===== src/rtl/pc_sequencer_pkg.sv =====
// -----------------------------------------------------------------------------
// pc_pkg
// Shared definitions for the program-counter sequencer and the return-address
// stack it drives: default widths/depth, the sequencer state encoding and the
// operation-priority encoding used to resolve simultaneous op requests.
// Ports: none (package).
// -----------------------------------------------------------------------------
package pc_pkg;

  // Defaults shared with the return-address stack instance.
  localparam int ADDR_W_DEFAULT = 12;
  localparam int DEPTH_DEFAULT  = 4;

  typedef enum logic [1:0] {
    RUN      = 2'd0,
    RET_WAIT = 2'd1,
    FAULT    = 2'd2
  } pc_state_t;

  // Higher encoding value means higher priority.
  typedef enum logic [2:0] {
    OP_SEQ  = 3'd0,
    OP_BR   = 3'd1,
    OP_JMP  = 3'd2,
    OP_CALL = 3'd3,
    OP_RET  = 3'd4
  } op_sel_t;

  // Collapse the one-hot-ish op requests into the single winning operation.
  function automatic op_sel_t sel_op(input logic ret, input logic call,
                                     input logic jmp, input logic br);
    op_sel_t s;
    if (ret) begin
      s = OP_RET;
    end else if (call) begin
      s = OP_CALL;
    end else if (jmp) begin
      s = OP_JMP;
    end else if (br) begin
      s = OP_BR;
    end else begin
      s = OP_SEQ;
    end
    return s;
  endfunction

endpackage


===== src/rtl/pc_sequencer_if.sv =====
// -----------------------------------------------------------------------------
// pc_sequencer_if
// Bus between the PC sequencer (master) and the return-address stack (slave).
//   stk_push  : one-cycle push strobe, master -> stack
//   stk_pop   : one-cycle pop strobe, master -> stack
//   stk_wdata : return address written with stk_push
//   stk_rdata : stack top-of-stack output, consumed while the pop is in flight
// -----------------------------------------------------------------------------
interface pc_sequencer_if #(
  parameter int ADDR_W = pc_pkg::ADDR_W_DEFAULT
);

  logic              stk_push;
  logic              stk_pop;
  logic [ADDR_W-1:0] stk_wdata;
  logic [ADDR_W-1:0] stk_rdata;

  modport master (
    output stk_push,
    output stk_pop,
    output stk_wdata,
    input  stk_rdata
  );

  modport slave (
    input  stk_push,
    input  stk_pop,
    input  stk_wdata,
    output stk_rdata
  );

endinterface


===== src/rtl/pc_sequencer.sv =====
// -----------------------------------------------------------------------------
// pc_sequencer
// Program-counter / next-address sequencer sitting upstream of the return
// address stack. Generates the fetch address, pushes return addresses on
// calls, pops them on returns, and tracks stack occupancy so that an overflow
// or underflow parks the sequencer in a sticky FAULT state instead of
// corrupting the stack.
// Ports:
//   clk, rst        : clock, synchronous active-high reset
//   en              : advance enable (ignored while a return is in flight)
//   op_jmp, op_br_taken, op_call, op_ret, target : operation requests
//   pc, pc_valid    : current fetch address and its validity
//   stk (master)    : push/pop/wdata to the stack, rdata back
//   fault           : sticky overflow/underflow flag
// All outputs are driven straight from registers.
// -----------------------------------------------------------------------------
module pc_sequencer
  import pc_pkg::*;
#(
  parameter int                ADDR_W   = ADDR_W_DEFAULT,
  parameter int                DEPTH    = DEPTH_DEFAULT,
  parameter logic [ADDR_W-1:0] RESET_PC = '0
) (
  input  logic               clk,
  input  logic               rst,
  input  logic               en,
  input  logic               op_jmp,
  input  logic               op_br_taken,
  input  logic               op_call,
  input  logic               op_ret,
  input  logic [ADDR_W-1:0]  target,
  output logic [ADDR_W-1:0]  pc,
  output logic               pc_valid,
  pc_sequencer_if.master     stk,
  output logic               fault
);

  localparam int                DEPTH_W   = $clog2(DEPTH + 1);
  localparam logic [DEPTH_W-1:0] DEPTH_MAX = DEPTH_W'(DEPTH);

  pc_state_t          state_r,    state_s;
  logic [ADDR_W-1:0]  pc_r,       pc_s;
  logic               valid_r,    valid_s;
  logic               push_r,     push_s;
  logic               pop_r,      pop_s;
  logic [ADDR_W-1:0]  wdata_r,    wdata_s;
  logic [DEPTH_W-1:0] depth_r,    depth_s;
  logic               fault_r,    fault_s;
  op_sel_t            op_s;
  logic [ADDR_W-1:0]  pc_inc_s;

  assign op_s     = sel_op(op_ret, op_call, op_jmp, op_br_taken);
  // Natural ADDR_W-bit wrap: all-ones steps to zero with no flag.
  assign pc_inc_s = pc_r + ADDR_W'(1);

  // State and output registers; reset overrides everything, including a
  // return that is waiting for stack data.
  always_ff @(posedge clk) begin
    if (rst) begin
      state_r <= RUN;
      pc_r    <= RESET_PC;
      valid_r <= 1'b1;
      push_r  <= 1'b0;
      pop_r   <= 1'b0;
      wdata_r <= '0;
      depth_r <= '0;
      fault_r <= 1'b0;
    end else begin
      state_r <= state_s;
      pc_r    <= pc_s;
      valid_r <= valid_s;
      push_r  <= push_s;
      pop_r   <= pop_s;
      wdata_r <= wdata_s;
      depth_r <= depth_s;
      fault_r <= fault_s;
    end
  end

  // Next-state / next-output logic. Strobes default low so that each push or
  // pop lasts exactly one cycle.
  always_comb begin
    state_s = state_r;
    pc_s    = pc_r;
    valid_s = valid_r;
    push_s  = 1'b0;
    pop_s   = 1'b0;
    wdata_s = wdata_r;
    depth_s = depth_r;
    fault_s = fault_r;

    case (state_r)
      RUN: begin
        if (en) begin
          case (op_s)
            OP_RET: begin
              if (depth_r != {DEPTH_W{1'b0}}) begin
                pop_s   = 1'b1;
                valid_s = 1'b0;
                state_s = RET_WAIT;
              end else begin
                fault_s = 1'b1;
                valid_s = 1'b0;
                state_s = FAULT;
              end
            end
            OP_CALL: begin
              if (depth_r < DEPTH_MAX) begin
                pc_s    = target;
                wdata_s = pc_inc_s;
                push_s  = 1'b1;
                depth_s = depth_r + DEPTH_W'(1);
              end else begin
                fault_s = 1'b1;
                valid_s = 1'b0;
                state_s = FAULT;
              end
            end
            OP_JMP, OP_BR: begin
              pc_s = target;
            end
            OP_SEQ: begin
              pc_s = pc_inc_s;
            end
            default: begin
              fault_s = 1'b1;
              valid_s = 1'b0;
              state_s = FAULT;
            end
          endcase
        end else begin
          pc_s = pc_r;
        end
      end

      // The pop strobe is on the stack this cycle; its top-of-stack output is
      // the return address. en is deliberately not consulted here.
      RET_WAIT: begin
        pc_s    = stk.stk_rdata;
        depth_s = depth_r - DEPTH_W'(1);
        valid_s = 1'b1;
        state_s = RUN;
      end

      FAULT: begin
        valid_s = 1'b0;
        fault_s = 1'b1;
      end

      // Unreachable encoding: park safely.
      default: begin
        valid_s = 1'b0;
        fault_s = 1'b1;
        state_s = FAULT;
      end
    endcase
  end

  assign pc            = pc_r;
  assign pc_valid      = valid_r;
  assign stk.stk_push  = push_r;
  assign stk.stk_pop   = pop_r;
  assign stk.stk_wdata = wdata_r;
  assign fault         = fault_r;

endmodule

===== src/flat_wrapper.sv =====
// flat-port wrapper written by rule: the top's interface ports become plain ports
module pc_sequencer_flat import pc_pkg::*;
#(
  parameter int                ADDR_W   = ADDR_W_DEFAULT,
  parameter int                DEPTH    = DEPTH_DEFAULT,
  parameter logic [ADDR_W-1:0] RESET_PC = '0
)
  (clk, rst, en, op_jmp, op_br_taken, op_call, op_ret, target, pc, pc_valid, fault, stk_stk_push, stk_stk_pop, stk_stk_wdata, stk_stk_rdata);
  pc_sequencer_if #(.ADDR_W(ADDR_W)) stk_i ();
  input  logic clk;
  input  logic rst;
  input  logic en;
  input  logic op_jmp;
  input  logic op_br_taken;
  input  logic op_call;
  input  logic op_ret;
  input  logic [ADDR_W-1:0] target;
  output logic [ADDR_W-1:0] pc;
  output logic pc_valid;
  output logic fault;
  output wire logic [$bits(stk_i.stk_push)-1:0] stk_stk_push;
  output wire logic [$bits(stk_i.stk_pop)-1:0] stk_stk_pop;
  output wire logic [$bits(stk_i.stk_wdata)-1:0] stk_stk_wdata;
  input wire logic [$bits(stk_i.stk_rdata)-1:0] stk_stk_rdata;
  assign stk_stk_push = stk_i.stk_push;
  assign stk_stk_pop = stk_i.stk_pop;
  assign stk_stk_wdata = stk_i.stk_wdata;
  assign stk_i.stk_rdata = stk_stk_rdata;
  pc_sequencer #(.ADDR_W(ADDR_W), .DEPTH(DEPTH), .RESET_PC(RESET_PC)) u_core (.clk(clk), .rst(rst), .en(en), .op_jmp(op_jmp), .op_br_taken(op_br_taken), .op_call(op_call), .op_ret(op_ret), .target(target), .pc(pc), .pc_valid(pc_valid), .stk(stk_i), .fault(fault));
endmodule

===== config.mk =====
export PLATFORM = asap7
export DESIGN_NAME = pc_sequencer_flat
export DESIGN_NICKNAME = d
export VERILOG_FILES = /design/src/rtl/pc_sequencer_pkg.sv /design/src/rtl/pc_sequencer_if.sv /design/src/rtl/pc_sequencer.sv /design/src/flat_wrapper.sv
export SDC_FILE = /design/constraint.sdc
export NUM_CORES = 1
export LEC_CHECK = 0
export BUFFER_PORTS_ARGS = -buffer_cell BUFx2_ASAP7_75t_R
export CAP_MARGIN = 0
export CORE_UTILIZATION = 35
export CORNER = WC
export CTS_CLUSTER_SIZE = 14
export DETAILED_ROUTE_END_ITERATION = 16
export GPL_TIMING_DRIVEN = 0
export PLACE_DENSITY = 0.66
export SKIP_LAST_GASP = 1
export SYNTH_ARGS = -nofsm -noshare
export SYNTH_HDL_FRONTEND = slang
export SYNTH_SLANG_ARGS = --single-unit
export TNS_END_PERCENT = 10

===== constraint.sdc =====
# times in ps, capacitances in fF
create_clock -name clk -period 370 [get_ports clk]
set_input_delay 37 -clock clk [delete_from_list [all_inputs] [get_ports clk]]
set_output_delay 37 -clock clk [all_outputs]
set_load 1 [all_outputs]

# Word-level counts from Yosys, hierarchy flattened
# Cells that the tools add are included.
[totals] ff_bits=33 latch_bits=0 mem_bits_rw=0 romBits=0 out_inout_bits=28 elab_cells=74 mem_count=0
[op_classes] addsub=3 mul=0 n_div=0 order_cmp=1 eq_ne=14 shift=0 n_mux=28 n_bitwise=6 reduce_logical=14
[op_table] operator="$pmux 12 s3" count=1
[op_table] operator="$mux 12" count=2
[op_table] operator="$pmux 12 s2" count=1
[op_table] operator="$mux 3" count=6
[op_table] operator="$reduce_and 4->1" count=4
[op_table] operator="$add 12x1->12 const B" count=1
[op_table] operator="$pmux 2 s3" count=2
[op_table] operator="$mux 1" count=8
[op_table] operator="$reduce_or 4->1" count=2
[op_table] operator="$eq 3x2->1 const B" count=2
[op_table] operator="$mux 2" count=3
[op_table] operator="$ne 2x2->1 const B" count=3
[op_table] operator="$ne 3x3->1 const B" count=2
[op_table] operator="$not 1->1" count=6
[op_table] operator="$pmux 1 s2" count=3
[op_table] operator="$pmux 3 s2" count=1
[op_table] operator="$reduce_and 5->1" count=1
[op_table] operator="$ne 4x4->1 const B" count=1
[op_table] operator="$add 3x1->3 const B" count=1
[op_table] operator="$eq 3x1->1 const B" count=1
[op_table] operator="$eq 3x3->1 const B" count=1
[op_table] operator="$logic_not 3->1" count=1
[op_table] operator="$lt 3x3->1 const B" count=1
[op_table] operator="$ne 3x2->1 const B" count=1
[op_table] operator="11 further kinds" count=11

# Longest topological paths before layout
# Gate-level depths: netlist of the first run.
[depth] ltp_word=9 depth_mapped=8 mapped_depth_nobuf=5

# Worst setup path after synthesis of the first run
# No wires, ideal clock.
[synth_timing] path_type="flip-flop to flip-flop" startpoint="reg u_core.pc_r[0] (netlist: u_core.pc[0])" endpoint="reg u_core.pc_r[11] (netlist: u_core.pc[11])" setup_ps=30.0 t_arrival_ps=396.1 path_slack_ps=-56.1 path_stages_with_launch=8 path_cell_list="DFFHQNx1 BUFx6f OR5x1 BUFx3 OR4x1 OR3x1 OA211x2 AOI21x1"
[synth_via] elab_chain_cells=4
[synth_rtl] item="start: declaration" line_no="pc_sequencer.sv:42" rtl="logic [ADDR_W-1:0] pc_r, pc_s;"
[synth_rtl] item="start signal: assignment" line_no="pc_sequencer.sv:70" rtl="pc_r <= pc_s;"
[synth_rtl] item="$add 12x1->12" line_no="pc_sequencer.sv:54" rtl="assign pc_inc_s = pc_r + ADDR_W'(1);"
[synth_rtl] item="$pmux 12 s3" line_no="pc_sequencer.sv:95" rtl="case (op_s)"
[synth_rtl] item="$mux 12" line_no="pc_sequencer.sv:94" rtl="if (en) begin"
[synth_rtl] item="$pmux 12 s2" line_no="pc_sequencer.sv:92" rtl="case (state_r)"
# Every way passes these cells. The select of a mux whose other input is x is not followed.
# A chain may end at the register's enable or synchronous reset.

# Final worst setup path of the first run
[layout_timing] startpoint="reg u_core.pc_r[4] (netlist: u_core.pc[4])" endpoint="reg u_core.pc_r[11] (netlist: u_core.pc[11])"
# Same word-level chain as after synthesis.

==> results of run 1 <==
## worst reg2reg max path, stage by stage, from the launching register on
cell and delay (ps):
DFFHQNx1 92, OR5x1 77, BUFx3 39, OR4x1 67
OR3x1 46, OA211x2 55, AOI21x1 20
## repair_timing
action | 4_1_cts | 5_1_grt
hold buffers | 1 | 0
hold endpoints to repair | 1 | 0
endpoints found under the setup margin | 28 | 26
pin swaps | 5 | 1
setup buffers | 14 | 1
resized for setup | 6 | 0
cloned | 0 | 0
## power groups by stage
| stage | Clock [mW] | Sequential (mW) | Combinational, mW |
|---|---|---|---|
| global placement | 0 | 0.0955 | 0.0418 |
| CTS | 0.0473 | 0.0914 | 0.0452 |
| finish | 0.0470 | 0.0914 | 0.0447 |
| floorplan | 0 | 0.0951 | 0.0297 |
| detailed placement | 0 | 0.0955 | 0.0420 |
| global route | 0.0492 | 0.0917 | 0.0471 |
## cells in the final DEF (no fill, tap or decap), drive strengths merged, types with 10 or more instances in the layout
| master | n |
|---|---|
| XNOR2 | 11 |
| AND2 | 14 |
| NAND2 | 10 |
| NOR2 | 10 |
| BUF | 104 |
| DFFHQN | 33 |
| OA211 | 19 |
| OA21 | 12 |
| OR3 | 10 |
| INV | 48 |
## metrics by stage
step	worst slack (ps)	area, um^2	std cells	hold WS, ps	setup TNS (ps)
2_1_floorplan	-55.96	29.61	250	67.46	-269.0
3_3_place_gp	-72.49	35.69	373	79.23	-801.6
3_5_place_dp	-75.26	35.69	373	79.92	-820.5
4_1_cts	-57.62	37.66	395	6.808	-626.0
5_1_grt	-53.84	37.59	395	8.034	-747.8
6_report	-44.91	37.59	395	5.322	-437.2
## path summary, 6_finish.rpt
path | from | endpoint | depth (start not counted)
max | u_core.pc[4] | u_core.pc[11] | 6
min | stk_stk_rdata[6] | u_core.pc[6] | 4
max reg2reg | u_core.pc[4] | u_core.pc[11] | 6
min reg2reg | u_core.fault | u_core.fault | 1
## final cells by class
cell class	count	area, um^2
Fill cell	460	43.73
Buffer	24	1.881
Inverter	47	2.056
Tap cell	66	1.925
Clock inverter	1	0.07290
Clock buffer	7	0.5540
Multi-Input combinational cell	144	16.01
Timing Repair Buffer	73	5.468
Sequential cell	33	9.623
## sequential cells by signal, indices dropped and copies added, names as in the netlist
| register | count |
|---|---|
| u_core.pc | 12 |
| u_core.stk.stk_wdata | 12 |
| u_core.depth_r | 3 |
| u_core.state_r | 2 |
| u_core.fault | 1 |
| u_core.pc_valid | 1 |
| u_core.stk.stk_pop | 1 |
| u_core.stk.stk_push | 1 |
## layer usage
metal / up-vias / track usage
M1: 988 / -
M2: 1264 / 0.1538
M3: 165 / 0.1364
M4: 36 / 0.02727
M5: 0 / 0.01821
M6: 0 / 0
M7: - / 0
## cells by family after synthesis
group | Yosys count | synth area share
simple gates | 67 | 0.2088
xor+xnor | 12 | 0.06598
buf+inv | 73 | 0.1364
flops | 33 | 0.3250
compound gates | 65 | 0.2639
==> run_results.csv, run 1 <==
group,metric,value,unit
clock_tree,clockRootBuffer,"BUFx2",
final_layout,utilization,0.4623,
outcome,violations,"setup timing",
outcome,status,"complete, but fails checks",
pwr,max-vdd-ir-drop,0.001417,V
logic_synthesis,synth_common_cells,"INVx1 (47), DFFHQNx1 (33), BUFx2 (24)",
die,die_w,11.20,um
drt,wirelength,693,um
timing,fmax,2410,MHz
clock_tree,cts_made_buffers,5,
drt,post_drt_via_cell_ratio,6.210,
pwr,power,183.1,uW
timing,final.period_utilization,1.121,
clock_tree,htree_levels,2,
setup_path,critical_path_buf_inv_count,1,
timing,tightest_slew,91.13,ps
placed_design,dp_hpwl,513.5,um
logic_synthesis,yosysTopAreaCell,"DFFHQNx1",
logic_synthesis,synthMostInstantiatedCell,"INVx1",
hold_path,hold_path.class,"input pin to flop",
placed_design,gp_congestion,0.5308,
clock_tree,cts_num_sinks,33,
drt,wl_per_cell,1.754,um
die,core,81.31,um^2
drt,wl_m2,263,um
final_layout,drive_gt1_frac,0.5076,
drt,post-route-drc-count,0,
global_routing,grt_pass1_wl,1099,um
global_routing,grt_max_degree,11,
drt,vias,2453,
setup_path,critPathTopFamily,"simple AND/OR/NAND/NOR gates",
timing,period_needed,414.9,ps
timing,slew_headroom,0.7152,
final_layout,fin_nets,359,
pwr,p_int,129.7,uW
timing,setup_viol,23,
timing,setup_slack,-44.91,ps
drt,drtPass1Iterations,4,
logic_synthesis,ys_types,28,
logic_synthesis,ys_warn_count,1,
setup_path,cp_cell_sequence,"OR5x1 -> BUFx3 -> OR4x1 -> OR3x1 -> OA211x2 -> AOI21x1",
setup_path,critPathKind,"flop to flop",
logic_synthesis,synth_top_cell_area_share,0.3250,
timing,slew_violations,0,
logic_synthesis,dominantRegCellSynth,"DFFHQNx1",
final_layout,syn_to_final_growth,26.93,%
pwr,p_sw,52.94,uW
logic_synthesis,synth_top_cells_by_area,"DFFHQNx1 (32%), OA211x2 (7.5%), INVx1 (6.9%), BUFx2 (5.9%), XNOR2x2 (4.9%)",
logic_synthesis,syn_area_per_cell,0.1184,um^2
drt,dr_wl_m3,324,um
global_routing,grt_pass1_vias,2390,
die,io_pins,59,
setup_path,start_kind,"flop",
clock_tree,clk_path_buf_depth,2,
placed_design,numPortBuffers,57,
setup_path,reg2reg_slack,-45,ps
logic_synthesis,synth_seq_cells,33,
clock_tree,clk_pin_slew,54,ps
drt,drtAntennaViolNets,0,
logic_synthesis,synthesis.nets,281,
job,cap_violations,0,
clock_tree,tritoncts,"done",
logic_synthesis,yosysSeqAreaShare,0.3250,
die,die-area,125.4,um^2
setup_path,crit_path_max_incr_delay,92,ps
final_layout,diodes,0,
logic_synthesis,synthArstFlopShare,0,
pwr,pwr-share-clk,0.257,
pwr,switching_share,0.2891,
timing,clock_skew,8.611,ps
setup_path,slowest_stage,"DFFHQNx1",
setup_path,crit_path_max_fanout,6,
clock_tree,insertion_delay,79,ps
pwr,p_leak,500.8,nW
logic_synthesis,netlist_area,29.61,um^2
setup_path,crit_required,425,ps
drt,wl_m4,77,um
drt,drtIter0Drc,51,
die,start_util,0.3642,
drt,maxUsedRoutingLayer,"M5",
timing,hold_viol_final,0,
global_routing,overflow,0,
setup_path,crit_path_end_kind,"flop",
pwr,p_comb_frac,0.244,
pwr,power_density,4873,nW/um^2
pwr,seq_power_share,0.499,
logic_synthesis,netlist_instances,250,
timing,rsz0062_at_grt,"true",
die,fp.dieH,11.20,um
die,rows,33,
global_routing,track_usage,0.06901,
setup_path,worstPathArrival,470,ps
Power figures use the tool's default switching activity.
==> run 2, diff against run 1 <==
--- a/config.mk
+++ b/config.mk
@@ -13,6 +13,7 @@
 export DETAILED_ROUTE_END_ITERATION = 16
 export GPL_TIMING_DRIVEN = 0
 export PLACE_DENSITY = 0.66
+export SETUP_SLACK_MARGIN = 20.0
 export SKIP_LAST_GASP = 1
 export SYNTH_ARGS = -nofsm -noshare
 export SYNTH_HDL_FRONTEND = slang
==> run 2 against run 1 <==
Compared with the run above:
- the run still ends with setup timing unresolved
- highest routed layer unchanged
- combinational power barely moved
- critical path depth is 1 higher
- sequential share of layout area rose by 0.070 points
==> run_results.csv, run 2 (synthesis results as in run 1) <==
group,metric,value,unit
drt,drtPass1Iterations,4,
job,cap_violations,0,
placed_design,numPortBuffers,57,
timing,slew_violations,0,
timing,setup_slack,-53.74,ps
clock_tree,tritoncts,"done",
final_layout,diodes,0,
drt,post-route-drc-count,0,
setup_path,start_kind,"flop",
clock_tree,clk_path_buf_depth,2,
setup_path,worstPathArrival,477,ps
global_routing,gr-usage-m2,0.1444,
timing,period_needed,423.7,ps
timing,clock_skew,6.870,ps
die,io_pins,59,
global_routing,m3_usage,0.1309,
setup_path,crit_path_max_incr_delay,88,ps
clock_tree,htree_levels,2,
timing,slew_headroom,0.7068,
die,rows,33,
global_routing,m4_usage,0.02792,
global_routing,grt_busiest_layer,"M2",
final_layout,utilization,0.4610,
drt,post_drt_via_cell_ratio,6.231,
clock_tree,clk_pin_slew,47,ps
timing,setup_viol,23,
timing,hold_viol_final,0,
outcome,status,"complete, but fails checks",
global_routing,grt_max_degree,11,
setup_path,cp_cell_sequence,"BUFx6f -> OR5x1 -> BUFx3 -> OR4x1 -> OR3x1 -> OA211x2 -> AOI21x1",
final_layout,syn_to_final_growth,26.59,%
hold_path,holdPathEnd,"u_core.pc[6]",
placed_design,gp_congestion,0.5406,
clock_tree,insertion_delay,76,ps
pwr,power,179.6,uW
setup_path,reg2reg_slack,-54,ps
final_layout,mostFrequentLayoutCells,"BUFx2 (94), INVx1 (47), DFFHQNx1 (33), OA211x2 (19), AND2x2 (14)",
setup_path,reg2reg_from,"u_core.pc[0]",
setup_path,crit_required,424,ps
final_layout,drive_gt1_frac,0.5061,
hold_path,hp-start,"stk_stk_rdata[6]",
global_routing,track_usage,0.06684,
die,start_util,0.3642,
hold_path,hold-path-cell-count,4,
final_layout,fillers,466,
die,die_w,11.20,um
die,core,81.31,um^2
placed_design,dp_hpwl,511,um
timing,fin_setup_tns,-549.7,ps
drt,drtIter0Drc,75,
timing,rsz0062_at_grt,"true",
setup_path,critical_path_buf_inv_count,2,
drt,wirelength,679,um
drt,wl_per_cell,1.723,um
timing,fmax,2360,MHz
die,die-area,125.4,um^2
timing,final.period_utilization,1.145,
setup_path,critPathTopFamily,"simple AND/OR/NAND/NOR gates",
global_routing,grt_pass1_wl,1050,um
setup_path,reg2reg_depth,7,
setup_path,critPathKind,"flop to flop",
clock_tree,cts_num_sinks,33,
outcome,violations,"setup timing",
final_layout,fin_nets,359,
setup_path,crit_path_max_fanout,7,
drt,drtAntennaViolNets,0,
pwr,p_leak,498.7,nW
pwr,max-vdd-ir-drop,0.001292,V
drt,vias,2455,
timing,tightest_slew,93.84,ps
setup_path,crit_path_end_kind,"flop",
setup_path,slowest_stage,"DFFHQNx1",
final_layout,layout_commonest_cell,"BUFx2",
clock_tree,clockRootBuffer,"BUFx2",
pwr,power_density,4792,nW/um^2
setup_path,reg2reg_to,"u_core.pc[11]",
global_routing,grt_pass1_vias,2272,
die,fp.dieH,11.20,um
clock_tree,cts_made_buffers,5,
global_routing,overflow,0,
hold_path,hold_path.class,"input pin to flop",
==> run 2: changes by cell type in the layout (fill, tap and decap cells not counted) <==
| cell | delta |
|---|---|
| INVx3 | -1 |
| BUFx2 | -2 |
| BUFx3 | +3 |
| BUFx6f | -1 |
==> run 2: tightest hold or removal path: stages <==
cell     delay (ps)
BUFx2            24
NOR2x1           14
OR3x1            25
OAI21x1          13
==> run 2: what timing repair did <==
action                     CTS  global route
gates resized for setup      6             0
hold endpoints to repair     1             0
hold buffers                 1             0
setup endpoints to repair   29            27
pin swaps                    3             0
setup buffers               13             1
==> run 2: report_power, final <==
part           internal [mW]  switching (mW)
clock network         0.0167          0.0268
logic                 0.0236          0.0206
registers             0.0887         0.00265
total                  0.129          0.0501
==> run 2: metrics by stage <==
stage / hold WS, ps / cell area (um^2) / setup WS [ps] / cells
finish: 10.36 / 37.49 / -53.74 / 394
floorplan: 67.46 / 29.61 / -55.96 / 250
detailed placement: 79.75 / 35.69 / -73.04 / 373
global route: 5.952 / 37.49 / -62.88 / 394
CTS: 8.790 / 37.41 / -53.93 / 393
global placement: 79.10 / 35.69 / -72.53 / 373
==> run 2: worst max path at each step <==
stage | depth (start not counted) | endpoint | slack [ps] | start
detailed placement | 6 | u_core.pc[11] | -73 | u_core.pc[1]
global placement | 6 | u_core.pc[11] | -73 | u_core.pc[1]
finish | 7 | u_core.pc[11] | -54 | u_core.pc[0]
global route | 7 | u_core.pc[11] | -63 | u_core.pc[0]
floorplan | 7 | u_core.pc[11] | -56 | u_core.pc[0]
CTS | 7 | u_core.pc[11] | -54 | u_core.pc[0]
==> run 2: final cells by class <==
cell class	instances	area, um^2	share of cell area
multi-input cells	144	16.01	0.4271
flip-flops and latches	33	9.623	0.2567
repair buffers	72	5.293	0.1412
inverters	47	2.056	0.05484
plain buffers	25	2.027	0.05406
well taps	66	1.925	0.05134
clock buffers	7	0.5540	0.01478
==> run 2: per-layer routing <==
layer,vias up,wire length [um]
M1,986,-
M2,1285,255
M3,145,317
M4,39,72
M5,0,34
M6,0,0
M7,-,0
==> run 3, diff against run 2 <==
--- a/config.mk
+++ b/config.mk
@@ -5,7 +5,7 @@
 export SDC_FILE = /design/constraint.sdc
 export NUM_CORES = 1
 export LEC_CHECK = 0
-export BUFFER_PORTS_ARGS = -buffer_cell BUFx2_ASAP7_75t_R
+export BUFFER_PORTS_ARGS = -buffer_cell BUFx4_ASAP7_75t_R
 export CAP_MARGIN = 0
 export CORE_UTILIZATION = 35
 export CORNER = WC
==> run 3 against run 2 <==
Compared with the run above:
- the flow still finishes with violations (setup timing)
- cell area rose by 4.6%
- clock skew rose by 0.88 ps
- die area did not move
- global-route usage rose by 0.15 points
- critical path type unchanged
- critical endpoint unchanged
- largest cell class unchanged
==> run_results.csv, run 3 (synthesis results as in run 1) <==
group,metric,value,unit
drt,post_drt_via_cell_ratio,6.157,
setup_path,crit_path_end_kind,"flop",
timing,setup_slack,-54.17,ps
pwr,p_leak,566.0,nW
timing,rsz0062_at_grt,"true",
global_routing,track_usage,0.06834,
setup_path,critPathTopFamily,"simple AND/OR/NAND/NOR gates",
die,die_w,11.20,um
timing,slew_violations,0,
pwr,max-vdd-ir-drop,0.001463,V
pwr,power_density,4730,nW/um^2
final_layout,multiInputGateArea,16.01,um^2
final_layout,drive_gt1_frac,0.5061,
final_layout,register_area,9.623,um^2
drt,wl_m2,277,um
timing,hold_viol_final,0,
global_routing,grt_pass1_wl,1065,um
placed_design,placed_cell_area,37.35,um^2
drt,vias,2426,
hold_path,hold_path.class,"input pin to flop",
timing,setup_viol,24,
clock_tree,clk_pin_slew,49,ps
outcome,violations,"setup timing",
die,die-area,125.4,um^2
final_layout,final_area,39.22,um^2
drt,drtPass1Iterations,4,
setup_path,reg2reg_slack,-54,ps
timing,fmax,2358,MHz
timing,slew_headroom,0.7113,
final_layout,mostFrequentLayoutCells,"BUFx4 (57), INVx1 (47), BUFx2 (36), DFFHQNx1 (33), OA211x2 (19)",
final_layout,diodes,0,
setup_path,worstPathArrival,481,ps
die,start_util,0.3642,
placed_design,dp_hpwl,514.2,um
drt,wl_m4,56,um
drt,dr_wl_m3,317,um
final_layout,fin_nets,359,
timing,clock_skew,7.746,ps
drt,post-route-drc-count,0,
setup_path,crit_required,426,ps
clock_tree,clockRootBuffer,"BUFx2",
die,io_pins,59,
drt,drtIter0Drc,63,
timing,tightest_slew,92.37,ps
timing,holdWs,15.49,ps
placed_design,gp_congestion,0.5450,
global_routing,overflow,0,
timing,period_needed,424.2,ps
setup_path,crit_path_max_fanout,7,
outcome,status,"complete, but fails checks",
clock_tree,clk_path_buf_depth,2,
placed_design,numPortBuffers,57,
drt,wirelength,684,um
die,rows,33,
final_layout,layout_commonest_cell,"BUFx4",
clock_tree,htree_levels,2,
setup_path,crit_path_max_incr_delay,88,ps
die,core,81.31,um^2
setup_path,slowest_stage,"DFFHQNx1",
setup_path,start_kind,"flop",
global_routing,grt_max_degree,11,
final_layout,fillers,444,
pwr,power,185.5,uW
die,fp.dieH,11.20,um
clock_tree,insertion_delay,77,ps
clock_tree,tritoncts,"done",
job,cap_violations,0,
clock_tree,cts_num_sinks,33,
clock_tree,cts_made_buffers,5,
placed_design,dp_slack,-73.22,ps
drt,drtAntennaViolNets,0,
final_layout,syn_to_final_growth,32.45,%
drt,wl_per_cell,1.736,um
setup_path,critPathKind,"flop to flop",
timing,final.period_utilization,1.146,
setup_path,cp_cell_sequence,"BUFx6f -> OR5x1 -> BUFx3 -> OR4x1 -> OR3x1 -> OA211x2 -> AOI21x1",
global_routing,grt_pass1_vias,2282,
setup_path,critical_path_buf_inv_count,2,
==> run 3: report_power, final <==
group,internal (mW),switching (mW),total [mW]
Sequential,0.0887,0.00268,0.0914
Combinational,0.0287,0.0208,0.0500
Clock,0.0167,0.0274,0.0441
Total,0.134,0.0509,0.186
==> run 3: final timing paths <==
check	cells past startpoint	startpoint	endpoint
worst max-delay path	7	u_core.pc[0]	u_core.pc[11]
worst min-delay path	3	en	u_core.pc_valid
worst max register to register	7	u_core.pc[0]	u_core.pc[11]
worst min register to register	1	u_core.fault	u_core.fault
==> run 3: routing by layer <==
| metal | track usage | share of wire | vias to the layer above |
|---|---|---|---|
| M7 | 0 | 0 | - |
| M6 | 0 | 0 | 0 |
| M5 | 0.02124 | 0.047 | 0 |
| M4 | 0.02630 | 0.082 | 40 |
| M3 | 0.1349 | 0.46 | 144 |
| M2 | 0.1500 | 0.40 | 1255 |
| M1 | - | - | 987 |
==> run 3: area by class of cell <==
type,instances,area share
Buffer,25,0.05167
Clock buffer,7,0.01413
Inverter,47,0.05242
Multi-Input combinational cell,144,0.4082
Sequential cell,33,0.2454
Tap cell,66,0.04907
Timing Repair Buffer,72,0.1792
==> run 3: worst min-delay path, stage by stage <==
cell and delay [ps]:
BUFx4 32, AOI21x1 16, AO221x1 35
==> run 3: stage by stage <==
stage | setup TNS, ps | instances | utilization
after global placement | -791.9 | 373 | 0.4594
after floorplan | -269.0 | 250 | -
after global routing | -796.0 | 394 | 0.4823
after CTS | -514.2 | 393 | 0.4814
after detailed placement | -815.1 | 373 | 0.4594
final | -524.7 | 394 | 0.4823
==> run 3: what timing repair did <==
item / in CTS / in global routing
setup endpoints to repair: 29 / 28
pin swaps: 3 / 0
hold buffers: 1 / 0
resized for setup: 6 / 0
setup buffers: 13 / 1
endpoints found under the hold margin: 1 / 0
